<file path="config.mk">
export PLATFORM = ihp-sg13g2
export DESIGN_NAME = counter_seq_ctrl
export DESIGN_NICKNAME = d
export VERILOG_FILES = /design/src/rtl/counter_seq_pkg.sv /design/src/rtl/btn_event.sv /design/src/rtl/counter_seq_ctrl.sv
export SDC_FILE = /design/constraint.sdc
export NUM_CORES = 1
export LEC_CHECK = 0
export ABC_CLOCK_PERIOD_IN_PS = 1000
export BUFFER_PORTS_ARGS = -buffer_cell sg13g2_buf_2
export CORE_MARGIN = 20
export CORE_UTILIZATION = 45
export CTS_CLUSTER_SIZE = 6
export DETAILED_ROUTE_END_ITERATION = 16
export PLACE_DENSITY = 0.71
export SYNTH_ARGS = -nofsm -noshare
export SYNTH_HDL_FRONTEND = slang
export SYNTH_SLANG_ARGS = --single-unit
</file>
<file path="constraint.sdc">
create_clock -name clk -period 1 [get_ports clk]
set_input_delay 0.1 -clock clk [delete_from_list [all_inputs] [get_ports clk]]
set_output_delay 0.1 -clock clk [all_outputs]
set_load 0.01 [all_outputs]
</file>
<file path="src/rtl/counter_seq_pkg.sv">
// ---------------------------------------------------------------------------
// counter_seq_pkg
// Shared definitions for the stopwatch run/stop sequencer:
//   - state_t    : controller state, encoded exactly as presented on state_o
//   - event_t    : winning button event of a cycle after priority resolution
//   - BTN_*      : bit positions of the four buttons in the event vector
//   - pick_event : priority resolver, clear > stop > start > lap
//   - DEFAULT_DIV / DEFAULT_MAX_COUNT : default tick divider and wrap value
// ---------------------------------------------------------------------------
package counter_seq_pkg;

    typedef enum logic [1:0] {
        ST_IDLE  = 2'b00,
        ST_RUN   = 2'b01,
        ST_PAUSE = 2'b10,
        ST_LAP   = 2'b11
    } state_t;

    typedef enum logic [2:0] {
        EV_NONE  = 3'd0,
        EV_CLEAR = 3'd1,
        EV_STOP  = 3'd2,
        EV_START = 3'd3,
        EV_LAP   = 3'd4
    } event_t;

    // Bit positions of each button inside the 4-bit event vector.
    localparam int BTN_START = 0;
    localparam int BTN_STOP  = 1;
    localparam int BTN_LAP   = 2;
    localparam int BTN_CLEAR = 3;

    localparam int DEFAULT_DIV       = 4;
    localparam int DEFAULT_MAX_COUNT = 255;

    // Only the highest-priority event of a cycle survives; the rest are
    // dropped, even if the winner turns out to be ignored in the current state.
    function automatic event_t pick_event(input logic [3:0] ev);
        if (ev[BTN_CLEAR])      return EV_CLEAR;
        else if (ev[BTN_STOP])  return EV_STOP;
        else if (ev[BTN_START]) return EV_START;
        else if (ev[BTN_LAP])   return EV_LAP;
        else                    return EV_NONE;
    endfunction

endpackage

</file>
<file path="src/rtl/btn_event.sv">
// ---------------------------------------------------------------------------
// btn_event
// Converts one asynchronous button pin into a single-cycle event pulse:
// two-flop synchroniser followed by a rising-edge detector.
// Ports:
//   clk   in  1  clock
//   rst   in  1  synchronous reset, active-high
//   pin   in  1  raw asynchronous button pin
//   pulse out 1  one-cycle event, high in the cycle before the 3rd clk edge
//                after the pin rises
// A button still held when reset is released produces no event: the detector
// is only armed once a genuine low sample has been seen after reset, so the
// button must be released and pressed again.
// ---------------------------------------------------------------------------
module btn_event (
    input  logic clk,
    input  logic rst,
    input  logic pin,
    output logic pulse
);

    logic sync1;   // first synchroniser stage (may be metastable)
    logic sync2;   // second synchroniser stage, safe to use
    logic prev;    // sync2 delayed, for edge detection
    logic primed;  // sync1 holds a real post-reset sample
    logic armed;   // a real low level has been observed since reset

    // NOTE: all state here is updated with non-blocking assignments so every
    // stage samples the previous cycle's value of the stage before it; a
    // blocking chain would collapse the synchroniser into a single flop.
    always_ff @(posedge clk) begin
        if (rst) begin
            sync1  <= 1'b0;
            sync2  <= 1'b0;
            prev   <= 1'b0;
            primed <= 1'b0;
            armed  <= 1'b0;
        end else begin
            sync1  <= pin;
            sync2  <= sync1;
            prev   <= sync2;
            primed <= 1'b1;
            armed  <= armed | (primed & ~sync1);
        end
    end

    assign pulse = sync2 & ~prev & armed;

endmodule

</file>
<file path="src/rtl/counter_seq_ctrl.sv">
// ---------------------------------------------------------------------------
// counter_seq_ctrl
// Stopwatch-style run/stop sequencer for an external 8-bit counter datapath.
// Conditions four buttons into events, paces the counter with a programmable
// tick prescaler, handles clear and wrap, and muxes live count or a frozen
// lap value onto the display.
// Parameters:
//   DIV        clock cycles per count tick (2..65536)
//   MAX_COUNT  last count value before wrap (<= 255)
// Ports:
//   clk        in  1  clock
//   rst        in  1  synchronous reset, active-high (shared with datapath)
//   start_i    in  1  start/resume button, asynchronous
//   stop_i     in  1  pause button, asynchronous
//   lap_i      in  1  lap freeze/release button, asynchronous
//   clear_i    in  1  clear button, asynchronous
//   cnt_val_i  in  8  current counter value from the datapath
//   cnt_en_o   out 1  one-cycle increment enable to the counter
//   cnt_clr_o  out 1  one-cycle clear to the counter (wins over increment)
//   disp_o     out 8  displayed value: lap_reg in LAP, else live count
//   state_o    out 2  IDLE=00, RUN=01, PAUSE=10, LAP=11
//   ovf_o      out 1  sticky wrap flag, cleared by clear event or rst
// ---------------------------------------------------------------------------
module counter_seq_ctrl
    import counter_seq_pkg::*;
#(
    parameter int DIV       = DEFAULT_DIV,
    parameter int MAX_COUNT = DEFAULT_MAX_COUNT
) (
    input  logic       clk,
    input  logic       rst,
    input  logic       start_i,
    input  logic       stop_i,
    input  logic       lap_i,
    input  logic       clear_i,
    input  logic [7:0] cnt_val_i,
    output logic       cnt_en_o,
    output logic       cnt_clr_o,
    output logic [7:0] disp_o,
    output logic [1:0] state_o,
    output logic       ovf_o
);

    localparam int            PW         = $clog2(DIV);
    localparam logic [PW-1:0] PRESC_LAST = PW'(DIV - 1);
    localparam logic [7:0]    CNT_LAST   = 8'(MAX_COUNT);

    // ---------------- button conditioning ----------------
    logic [3:0] ev;

    btn_event u_start (.clk(clk), .rst(rst), .pin(start_i), .pulse(ev[BTN_START]));
    btn_event u_stop  (.clk(clk), .rst(rst), .pin(stop_i),  .pulse(ev[BTN_STOP]));
    btn_event u_lap   (.clk(clk), .rst(rst), .pin(lap_i),   .pulse(ev[BTN_LAP]));
    btn_event u_clear (.clk(clk), .rst(rst), .pin(clear_i), .pulse(ev[BTN_CLEAR]));

    event_t win;
    assign win = pick_event(ev);

    // ---------------- FSM ----------------
    state_t state;
    state_t next_state;

    always_ff @(posedge clk) begin
        if (rst) state <= ST_IDLE;
        else     state <= next_state;
    end

    // NOTE: next_state gets its default before the case so every path assigns
    // it; without that, an unhandled event would infer a latch.
    always_comb begin
        next_state = state;
        if (win == EV_CLEAR) begin
            next_state = ST_IDLE;
        end else begin
            case (state)
                ST_IDLE: begin
                    if (win == EV_START) next_state = ST_RUN;
                end
                ST_RUN: begin
                    if (win == EV_STOP)     next_state = ST_PAUSE;
                    else if (win == EV_LAP) next_state = ST_LAP;
                end
                ST_LAP: begin
                    if (win == EV_STOP)     next_state = ST_PAUSE;
                    else if (win == EV_LAP) next_state = ST_RUN;
                end
                ST_PAUSE: begin
                    if (win == EV_START) next_state = ST_RUN;
                end
            endcase
        end
    end

    // ---------------- prescaler, lap register, tick/clear/ovf ----------------
    logic [PW-1:0] presc;
    logic [7:0]    lap_reg;
    logic          en_q;
    logic          clr_q;
    logic          ovf_q;
    logic          running_now;
    logic          running_next;
    logic          keep_running;
    logic          wrap;

    assign running_now  = (state == ST_RUN) || (state == ST_LAP);
    assign running_next = (next_state == ST_RUN) || (next_state == ST_LAP);
    // The prescaler only advances on edges that stay inside RUN/LAP, so a stop
    // freezes it at its current phase and a later resume continues from there;
    // a tick already registered in en_q still issues, but none follow.
    assign keep_running = running_now && running_next;

    // A tick landing on the last count value clears instead of incrementing.
    assign wrap = en_q && (cnt_val_i == CNT_LAST);

    always_ff @(posedge clk) begin
        if (rst) begin
            presc   <= '0;
            lap_reg <= '0;
            en_q    <= 1'b0;
            clr_q   <= 1'b0;
            ovf_q   <= 1'b0;
        end else begin
            en_q  <= 1'b0;
            clr_q <= (win == EV_CLEAR);
            if (win == EV_CLEAR) begin
                presc   <= '0;
                lap_reg <= '0;
                ovf_q   <= 1'b0;
            end else begin
                if (wrap) ovf_q <= 1'b1;

                if (state == ST_IDLE && win == EV_START) begin
                    presc <= '0;
                end else if (keep_running) begin
                    if (presc == PRESC_LAST) begin
                        presc <= '0;
                        en_q  <= 1'b1;
                    end else begin
                        presc <= presc + PW'(1);
                    end
                end

                if (state == ST_RUN && win == EV_LAP) lap_reg <= cnt_val_i;
            end
        end
    end

    // ---------------- outputs ----------------
    assign cnt_en_o  = en_q;
    assign cnt_clr_o = clr_q | wrap;
    assign ovf_o     = ovf_q;
    assign state_o   = state;
    assign disp_o    = (state == ST_LAP) ? lap_reg : cnt_val_i;

endmodule

</file>
==> results of run 1 <==
synthesized netlist by cell type, types with 2 or more instances:
library cell  count  area [µm²]
a21oi_1          13       117.9
nor3_1            2       18.14
nor2_1           12       87.09
mux2_1            8       145.2
nor2b_1          10       90.72
buf_4             4       58.06
dfrbpq_1         32        1568
nand2_1           4       29.03
and2_1            3       27.22
nand4_1           3       32.66
nand3b_1          5       63.50
inv_1             8       43.55
o21ai_1          11       99.79
nand3_1          11       99.79
power by group:
group	switching (W)	internal (W)
Clock	0.000283	0.000328
Sequential	0.0000111	0.00177
Combinational	0.0000675	0.0000566
layout make-up:
cell class	instances	share of cell area [%]
repair buffers	38	11.56
clock buffers	9	3.982
flip-flops and latches	32	47.84
multi-input cells	90	28.21
tie cells	32	7.080
inverters	8	1.327
timing repair:
item,CTS,global route
pin swaps,1,2
gates cloned,0,0
resized for setup,1,6
setup endpoints to repair,9,20
setup buffers,1,4
cells by family after synthesis:
group / count (synthesis)
muxes: 8
DFF: 32
buffers and inverters: 15
other: 1
xor gates and xnor gates: 1
and+or+nand+nor: 55
AOI/OAI and AO/OA: 26
worst max path at each step:
| stage | slack [ps] | from | endpoint | cells past startpoint |
|---|---|---|---|---|
| 2_1_floorplan | 180 | u_clear.prev | lap_reg[0] | 6 |
| 3_3_place_gp | 50 | u_clear.prev | lap_reg[6] | 6 |
| 3_5_place_dp | 0.8 | u_clear.prev | lap_reg[6] | 6 |
| 4_1_cts | 4 | u_clear.armed | lap_reg[6] | 5 |
| 5_1_grt | -9 | u_start.armed | lap_reg[5] | 6 |
| 6_report | 50 | u_clear.prev | lap_reg[6] | 6 |
through the flow:
stage | total power (W) | setup TNS [ps] | setup WS (ps) | hold WS, ps
after floorplan | 0.001867 | 0 | 184.4 | 190.1
after global placement | 0.001912 | 0 | 53.31 | 253.0
after detailed placement | 0.001916 | 0 | 0.7980 | 255.7
after CTS | 0.002529 | 0 | 3.656 | 20.05
after global routing | 0.002602 | -21.40 | -8.770 | 6.012
final | 0.002512 | 0 | 51.98 | 30.69
worst reg2reg max path, delay by kind of cell (launching register included):
family                 cells  stage delay (ps)
buffers and inverters      2              240
AO/OA/AOI/OAI              1               80
AND/OR/NAND/NOR            3              320
flip-flops                 1              190
layer usage:
layer,global-route usage [%],vias up
Metal3,7.031,27
Metal5,0,-
Metal4,0.2439,0
Metal2,12.75,459
Metal1,-,610
==> out/metrics.csv, run 1 <==
stage,metric,value,unit
yosys,synth_cells,138,
yosys,synth_seq_area_share,59.63,%
sta,max_slew_violation_count,0,
yosys,dominant_combinational_cell_family_by_area_after_synthesis,simple AND/OR/NAND/NOR gates,
global_routing,grt_usage,4.818,%
global_routing,grt_overflow_total,0,
cells_and_area,register_area,1569,µm²
power,vdd_drop_max,0.006322,V
global_routing,grt_max_degree,9,
sta,fanout_violations,0,
floorplan,std_cell_rows,19,
placement,dpl_cell_area,3070,µm²
global_routing,global_route_wire_length_before_repair,7.005,mm
route,number_of_routed_nets_with_antenna_violations,0,
route,metal3_length,1.768,mm
worst_setup_path,reg_to_reg_critical_path_endpoint,lap_reg[6],
route,firstDrtPassIters,4,
worst_setup_path,crit_path_frequent_cell,buf_4,
cells_and_area,finalCoreUtilization,60.23,%
floorplan,chipHeight,116.4,µm
clocking,cts_buffers,9,
yosys,synth_xor_xnor_area_share,0.5521,%
yosys,synth_cell_types,26,
sta,slew_headroom,92.33,%
placement,numPortBuffers,26,
route,postRouteWirelength,4.297,mm
run_status,status,"finished, final reports clean",
sta,crit_share_post_route,94.80,%
min_path,cell_depth_of_the_worst_hold_path,2,
floorplan,design.die.area,13560,µm²
sta,rsz0062_at_grt,true,
floorplan,well_tap_cell_count,0,
min_path,worst_hold_class,input pin to flop,
worst_setup_path,path_buf_inv,2,
yosys,synth.ff_latch_count,32,
cells_and_area,layout.cell_area.non_filler,3280,µm²
placement,place_inst,196,
worst_setup_path,timing.setup.critical_path_class,flop to flop,
sta,clock.fmax,1055,MHz
worst_setup_path,critPathArrivalTime,1040,ps
cells_and_area,num-fill-cells,278,
worst_setup_path,cp_max_fo,8,
worst_setup_path,critPathRequiredTime,1090,ps
worst_setup_path,setup.worst_path.end_class,flop,
route,mean_routed_wirelength_per_cell,20.56,µm
sta,clock_period_minus_final_worst_setup_slack,948.0,ps
floorplan,floorplan.die.width,116.4,µm
placement,final_estimated_routing_congestion_in_global_placement,0.5679,
route,total_length_of_routed_metal4_wires,157,µm
yosys,ys_dominant_reg_cell,dfrbpq_1,
worst_setup_path,rr_worst_depth,6,
global_routing,first_global_vias,1147,
route,first_iter_violations,95,
route,drcViolationCount,0,
yosys,synth_compound_gate_area_share,9.317,%
global_routing,antenna_found_initial,0,
min_path,hold_path.startpoint,clear_i,
yosys,post_synthesis_instance_area,2629,µm²
cells_and_area,multiInputGateArea,925.3,µm²
sta,fin_skew,4.409,ps
clocking,tritoncts_num_sinks,32,
cells_and_area,layout_common_cells,"tiehi, dfrbpq_1, buf_2, a21oi_1",
yosys,synth_warnings,1,
clocking,h_tree_lvl_count,3,
yosys,yosys-mux-area-fraction,5.521,%
clocking,postCtsHoldBufs,0,
worst_setup_path,critical_path.max_stage_delay,190,ps
worst_setup_path,worst_path_dominant_cell_family,simple AND/OR/NAND/NOR gates,
route,wl_metal2,2.371,mm
cells_and_area,antenna_cells,0,
worst_setup_path,crit_path_cell_trace,nand3b_1 > buf_4 > and3_1 > buf_4 > nand3_1 > a21oi_1,
worst_setup_path,slowest_library_cell_on_the_worst_path,dfrbpq_1,
cells_and_area,layout_commonest_cell,tiehi,
cells_and_area,layout-drive-gt1-share,22.49,%
sta,tightest_slew,192.2,ps
cells_and_area,final_net_count,225,
worst_setup_path,setup.reg_to_reg.worst_slack,50,ps
power,leakage,153.6,nW
yosys,postSynthAreaPerCell,19.05,µm²
cells_and_area,area_delta_synth_final,24.78,%
cells_and_area,layout.cells.non_filler,209,
clocking,latest_clock_arrival_within_the_worst_skew_pair,220,ps
worst_setup_path,cp-start-kind,flop,
clocking,cts_tree,built,
sta,final-setup-viol-count,0,
power,pwr_density_cell,765.9,nW/µm²
floorplan,io-pin-count,27,
placement,detailedPlacementHpwl,3.369,mm
route,vias,1096,
clocking,clock-root-buffer,buf_4,
clocking,clock_tree.buffer_depth,2,
floorplan,initial_utilization,48.27,%
floorplan,core_region_area,5447,µm²
yosys,synth-simple-area-share,19.32,%
route,topRoutingLayerUsed,Metal4,
sta,timing.final.hold_violations,0,
clocking,reg_clk_slew_reported_paths,40,ps
route,via_per_inst,5.244,
min_path,min_delay_worst_endpoint,u_clear.sync1,
run,drv_cap,0,
worst_setup_path,r2r-start,u_clear.prev,
cells_and_area,largest_register_ff_count,8,
Power figures use the tool's default switching activity.
==> run 2, diff against run 1 <==
==> constraint.sdc (replaced) <==
create_clock -name clk -period 1 [get_ports clk]
set_input_delay 0.3 -clock clk [delete_from_list [all_inputs] [get_ports clk]]
set_output_delay 0.3 -clock clk [all_outputs]
set_load 0.01 [all_outputs]
==> out/metrics.csv, run 2 (same netlist as run 1, synthesis figures left out) <==
stage,metric,value,unit
route,total_length_of_routed_metal4_wires,97,µm
power,leakage,140.2,nW
floorplan,io-pin-count,27,
run,drv_cap,0,
floorplan,std_cell_rows,19,
route,number_of_routed_nets_with_antenna_violations,0,
placement,final_estimated_routing_congestion_in_global_placement,0.5676,
route,via_per_inst,5.031,
floorplan,chipHeight,116.4,µm
global_routing,first_global_vias,1125,
worst_setup_path,setup.reg_to_reg.worst_slack,80,ps
worst_setup_path,critPathArrivalTime,790,ps
floorplan,core_region_area,5447,µm²
worst_setup_path,critPathRequiredTime,700,ps
clocking,clock_tree.buffer_depth,2,
sta,max_slew_violation_count,0,
cells_and_area,layout_commonest_cell,tiehi,
route,wl_metal2,2.577,mm
global_routing,antenna_found_initial,0,
sta,tightest_slew,153.9,ps
global_routing,global_route_wire_length_before_repair,7.041,mm
clocking,postCtsHoldBufs,0,
min_path,hold_path.startpoint,lap_i,
sta,rsz0062_at_grt,true,
cells_and_area,largest_register_ff_count,8,
floorplan,floorplan.die.width,116.4,µm
floorplan,well_tap_cell_count,0,
clocking,h_tree_lvl_count,3,
worst_setup_path,slowest_library_cell_on_the_worst_path,dfrbpq_2,
floorplan,design.die.area,13560,µm²
clocking,latest_clock_arrival_within_the_worst_skew_pair,220,ps
sta,setup-tns-final,-715.9,ps
global_routing,grt_usage,4.863,%
global_routing,grt_overflow_total,0,
sta,clock.fmax,915.9,MHz
clocking,reg_clk_slew_reported_paths,40,ps
route,first_iter_violations,63,
power,pwr_density_cell,723.3,nW/µm²
worst_setup_path,critical_path.max_stage_delay,190,ps
clocking,cts_buffers,9,
clocking,clock-root-buffer,buf_4,
worst_setup_path,rr_worst_depth,6,
sta,final-setup-viol-count,9,
floorplan,initial_utilization,48.27,%
sta,slew_headroom,93.86,%
worst_setup_path,r2r-start,u_clear.prev,
global_routing,grt_max_degree,9,
worst_setup_path,cp-start-kind,flop,
min_path,worst_hold_class,input pin to flop,
min_path,min_delay_worst_endpoint,u_lap.sync1,
route,postRouteWirelength,4.485,mm
cells_and_area,layout_common_cells,"tiehi, dfrbpq_1, buf_2, buf_1, a21oi_1",
clocking,cts_tree,built,
cells_and_area,area_delta_synth_final,32.71,%
cells_and_area,layout-drive-gt1-share,23.45,%
run_status,violations,negative setup slack,
route,mean_routed_wirelength_per_cell,19.85,µm
sta,crit_share_post_route,109.2,%
worst_setup_path,cp_max_fo,8,
sta,slack_of_the_critical_path,-91.88,ps
route,drcViolationCount,0,
sta,clock_period_minus_final_worst_setup_slack,1092,ps
route,vias,1137,
sta,fanout_violations,0,
placement,detailedPlacementHpwl,3.447,mm
worst_setup_path,timing.setup.critical_path_class,flop to output pin,
clocking,tritoncts_num_sinks,32,
sta,fin_hold_ws,231.0,ps
worst_setup_path,crit_path_cell_trace,nand2_2 > buf_8 > mux2_1 > buf_2,
run_status,status,"finished, violations left",
min_path,cell_depth_of_the_worst_hold_path,2,
route,metal3_length,1.810,mm
worst_setup_path,reg_to_reg_critical_path_endpoint,lap_reg[0],
cells_and_area,final_net_count,242,
cells_and_area,antenna_cells,0,
route,firstDrtPassIters,4,
placement,numPortBuffers,26,
sta,timing.final.hold_violations,0,
sta,fin_skew,2.322,ps
worst_setup_path,setup.worst_path.end_class,output pin,
power,vdd_drop_max,0.01383,V
## run 2: where the power goes
part | internal [W] | switching, W
sequential | 0.00177 | 0.0000106
clock | 0.000328 | 0.000270
combinational | 0.0000761 | 0.0000722
total | 0.00217 | 0.000353
## run 2: worst max-delay path: cells and delay by family, from the launching register on
family,cells,cell delay [ps]
AND/OR/NAND/NOR,1,60
flip-flops,1,190
buffers and inverters,2,190
multiplexers,1,140
## run 2: how the worst max path moves through the flow
stage	cells after the start	start	endpoint
after floorplan	2	state_o[0]	disp_o[0]
after global placement	5	cnt_val_i[4]	cnt_clr_o
after detailed placement	5	cnt_val_i[3]	cnt_clr_o
after CTS	4	state_o[0]	disp_o[2]
after global routing	4	state_o[0]	disp_o[2]
final	4	state_o[1]	disp_o[2]
## run 2: layout make-up
| cell class | count | area (µm²) |
|---|---|---|
| fillers | 292 | 1958 |
| multi-input cells | 90 | 929.0 |
| inverters | 8 | 45.36 |
| tie cells | 32 | 232.2 |
| flip-flops and latches | 32 | 1571 |
| clock buffers | 9 | 130.6 |
| repair buffers | 55 | 580.6 |
## run 2: timing repair
action | in CTS | in global routing
pin swaps | 5 | 5
cloned | 0 | 0
setup buffers | 4 | 8
setup endpoints to repair | 17 | 18
gates resized for setup | 9 | 5
## run 2: metal layers
metal / share of wire, % / up-vias / track usage, %
Metal1: - / 644 / -
Metal2: 57 / 472 / 12.72
Metal3: 40 / 21 / 7.396
Metal4: 2.2 / 0 / 0
Metal5: 0 / - / 0
## run 2: metrics by stage
stage	cell area, µm²	std cells	worst slack, ps	util (%)	power, W
after floorplan	2854	169	36.03	-	0.001867
after global placement	3170	207	-126.0	58.19	0.001920
after detailed placement	3170	207	-151.8	58.19	0.001924
after CTS	3413	219	-111.7	62.66	0.002542
after global routing	3489	226	-155.4	64.06	0.002608
final	3489	226	-91.88	64.06	0.002524
==> run 3, diff against run 2 <==
ABC_CLOCK_PERIOD_IN_PS = unset   (was 1000)
TNS_END_PERCENT = 50   (was unset)
==> out/metrics.csv, run 3 (same netlist as run 1, synthesis figures left out) <==
stage,metric,value,unit
placement,final_estimated_routing_congestion_in_global_placement,0.5676,
floorplan,floorplan.die.width,116.4,µm
cells_and_area,layout_common_cells,"tiehi, dfrbpq_1, buf_2, buf_1, a21oi_1",
sta,clock_period_minus_final_worst_setup_slack,1100,ps
worst_setup_path,cp_max_fo,8,
route,firstDrtPassIters,4,
power,switching_share,13.99,%
worst_setup_path,worst_path_dominant_cell_family,flip-flops,
sta,fin_skew,2.743,ps
cells_and_area,layout-drive-gt1-share,23.85,%
sta,rsz0062_at_grt,true,
worst_setup_path,critPathRequiredTime,700,ps
run_status,violations,negative setup slack,
worst_setup_path,crit_path_cell_trace,nand2_2 > buf_8 > mux2_1 > buf_2,
power,switching_power,0.0003529,W
cells_and_area,num-fill-cells,293,
power,sequential_group_share_of_total_power,70.5,%
power,pwr_density_cell,737.8,nW/µm²
sta,slack_of_the_critical_path,-100.4,ps
sta,fanout_violations,0,
cells_and_area,layout.cells.non_filler,218,
floorplan,std_cell_rows,19,
global_routing,first_global_vias,1118,
floorplan,design.die.area,13560,µm²
clocking,reg_clk_slew_reported_paths,30,ps
route,wl_metal2,2.565,mm
cells_and_area,final_net_count,234,
power,leakage,145.0,nW
worst_setup_path,critPathArrivalTime,800,ps
run_status,status,"finished, violations left",
clocking,tritoncts_num_sinks,32,
route,number_of_routed_nets_with_antenna_violations,0,
power,vdd_drop_max,0.01403,V
cells_and_area,layout_commonest_cell,tiehi,
sta,setup-tns-final,-762.9,ps
clocking,clock_tree.buffer_depth,2,
power,finalPower,0.002522,W
min_path,worst_hold_class,input pin to flop,
floorplan,io-pin-count,27,
floorplan,core_region_area,5447,µm²
worst_setup_path,cp-start-kind,flop,
route,via_per_inst,5.119,
route,metal3_length,1.771,mm
global_routing,grt_overflow_total,0,
global_routing,global_route_wire_length_before_repair,6.984,mm
run,drv_cap,0,
clocking,clock-root-buffer,buf_4,
placement,detailedPlacementHpwl,3.447,mm
placement,numPortBuffers,26,
clocking,cts_buffers,9,
cells_and_area,area_delta_synth_final,30.02,%
route,total_length_of_routed_metal4_wires,37,µm
sta,max_slew_violation_count,0,
route,drcViolationCount,0,
placement,place_inst,207,
worst_setup_path,timing.setup.critical_path_class,flop to output pin,
sta,crit_share_post_route,110.0,%
global_routing,grt_usage,4.825,%
worst_setup_path,critical_path.max_stage_delay,190,ps
cells_and_area,antenna_cells,0,
global_routing,grt_max_degree,9,
global_routing,antenna_found_initial,0,
worst_setup_path,path_buf_inv,2,
floorplan,initial_utilization,48.27,%
floorplan,chipHeight,116.4,µm
power,combinationalPowerShare,5.7,%
cells_and_area,largest_register_ff_count,8,
power,internal-power,0.002169,W
power,power.share.clock,23.8,%
clocking,h_tree_lvl_count,3,
worst_setup_path,setup.worst_path.end_class,output pin,
clocking,postCtsHoldBufs,0,
clocking,latest_clock_arrival_within_the_worst_skew_pair,220,ps
sta,timing.final.hold_violations,0,
route,vias,1116,
floorplan,well_tap_cell_count,0,
worst_setup_path,slowest_library_cell_on_the_worst_path,dfrbpq_2,
sta,clock.fmax,908.8,MHz
route,mean_routed_wirelength_per_cell,20.09,µm
route,first_iter_violations,39,
sta,final-setup-viol-count,9,
sta,slew_headroom,91.95,%
clocking,cts_tree,built,
sta,tightest_slew,201.8,ps
route,postRouteWirelength,4.379,mm
## run 3: cell count changes in the layout (fill, tap and decap cells not counted)
cell / change
dfrbpq_1: -1
buf_1: -7
dfrbpq_2: +1
inv_2: -1
buf_2: +1
buf_4: -2
inv_1: +1
## run 3: metrics by stage
step	hold slack, ps	area [µm²]	util [%]	setup slack (ps)
finish	228.4	3418	62.76	-100.4
global route	200.1	3418	62.76	-154.6
CTS	221.4	3400	62.43	-111.7
detailed placement	257.3	3170	58.19	-151.8
global placement	253.6	3170	58.19	-126.0
floorplan	249.3	2854	-	36.03
## run 3: repair_timing
| item | 4_1_cts | 5_1_grt |
|---|---|---|
| setup buffers | 2 | 0 |
| resized for setup | 10 | 5 |
| endpoints found under the setup margin | 17 | 17 |
| pin swaps | 4 | 11 |
## run 3: metal layers
layer   up-vias  share of wire (%)  global-route usage [%]
Metal5        -              0.091                       0
Metal4        2               0.84                       0
Metal3       16                 40                   7.370
Metal2      472                 59                   12.58
Metal1      626                  -                       -
## run 3: power by group through the flow
stage               clock (W)  sequential (W)  combinational [W]
floorplan                   0         0.00179          0.0000750
global placement            0         0.00179           0.000126
detailed placement          0         0.00179           0.000130
CTS                  0.000622         0.00178           0.000142
global route         0.000665         0.00178           0.000160
finish               0.000599         0.00178           0.000145
## run 3: final timing paths
path / depth (start not counted) / slack [ps] / start / endpoint
worst min-delay path: 2 / 230 / start_i / u_start.sync1
worst max-delay path: 4 / -100 / state_o[1] / disp_o[2]
worst max register to register: 6 / 70 / u_clear.prev / lap_reg[4]
worst min register to register: 2 / 270 / u_lap.sync1 / u_lap.sync2
## run 3: final cells by class
class	instances	area, µm²	area share (%)
flip-flops and latches	32	1573	46.02
inverters	8	43.55	1.274
tie cells	32	232.2	6.794
multi-input cells	90	929.0	27.18
clock buffers	9	130.6	3.822
repair buffers	47	509.8	14.92
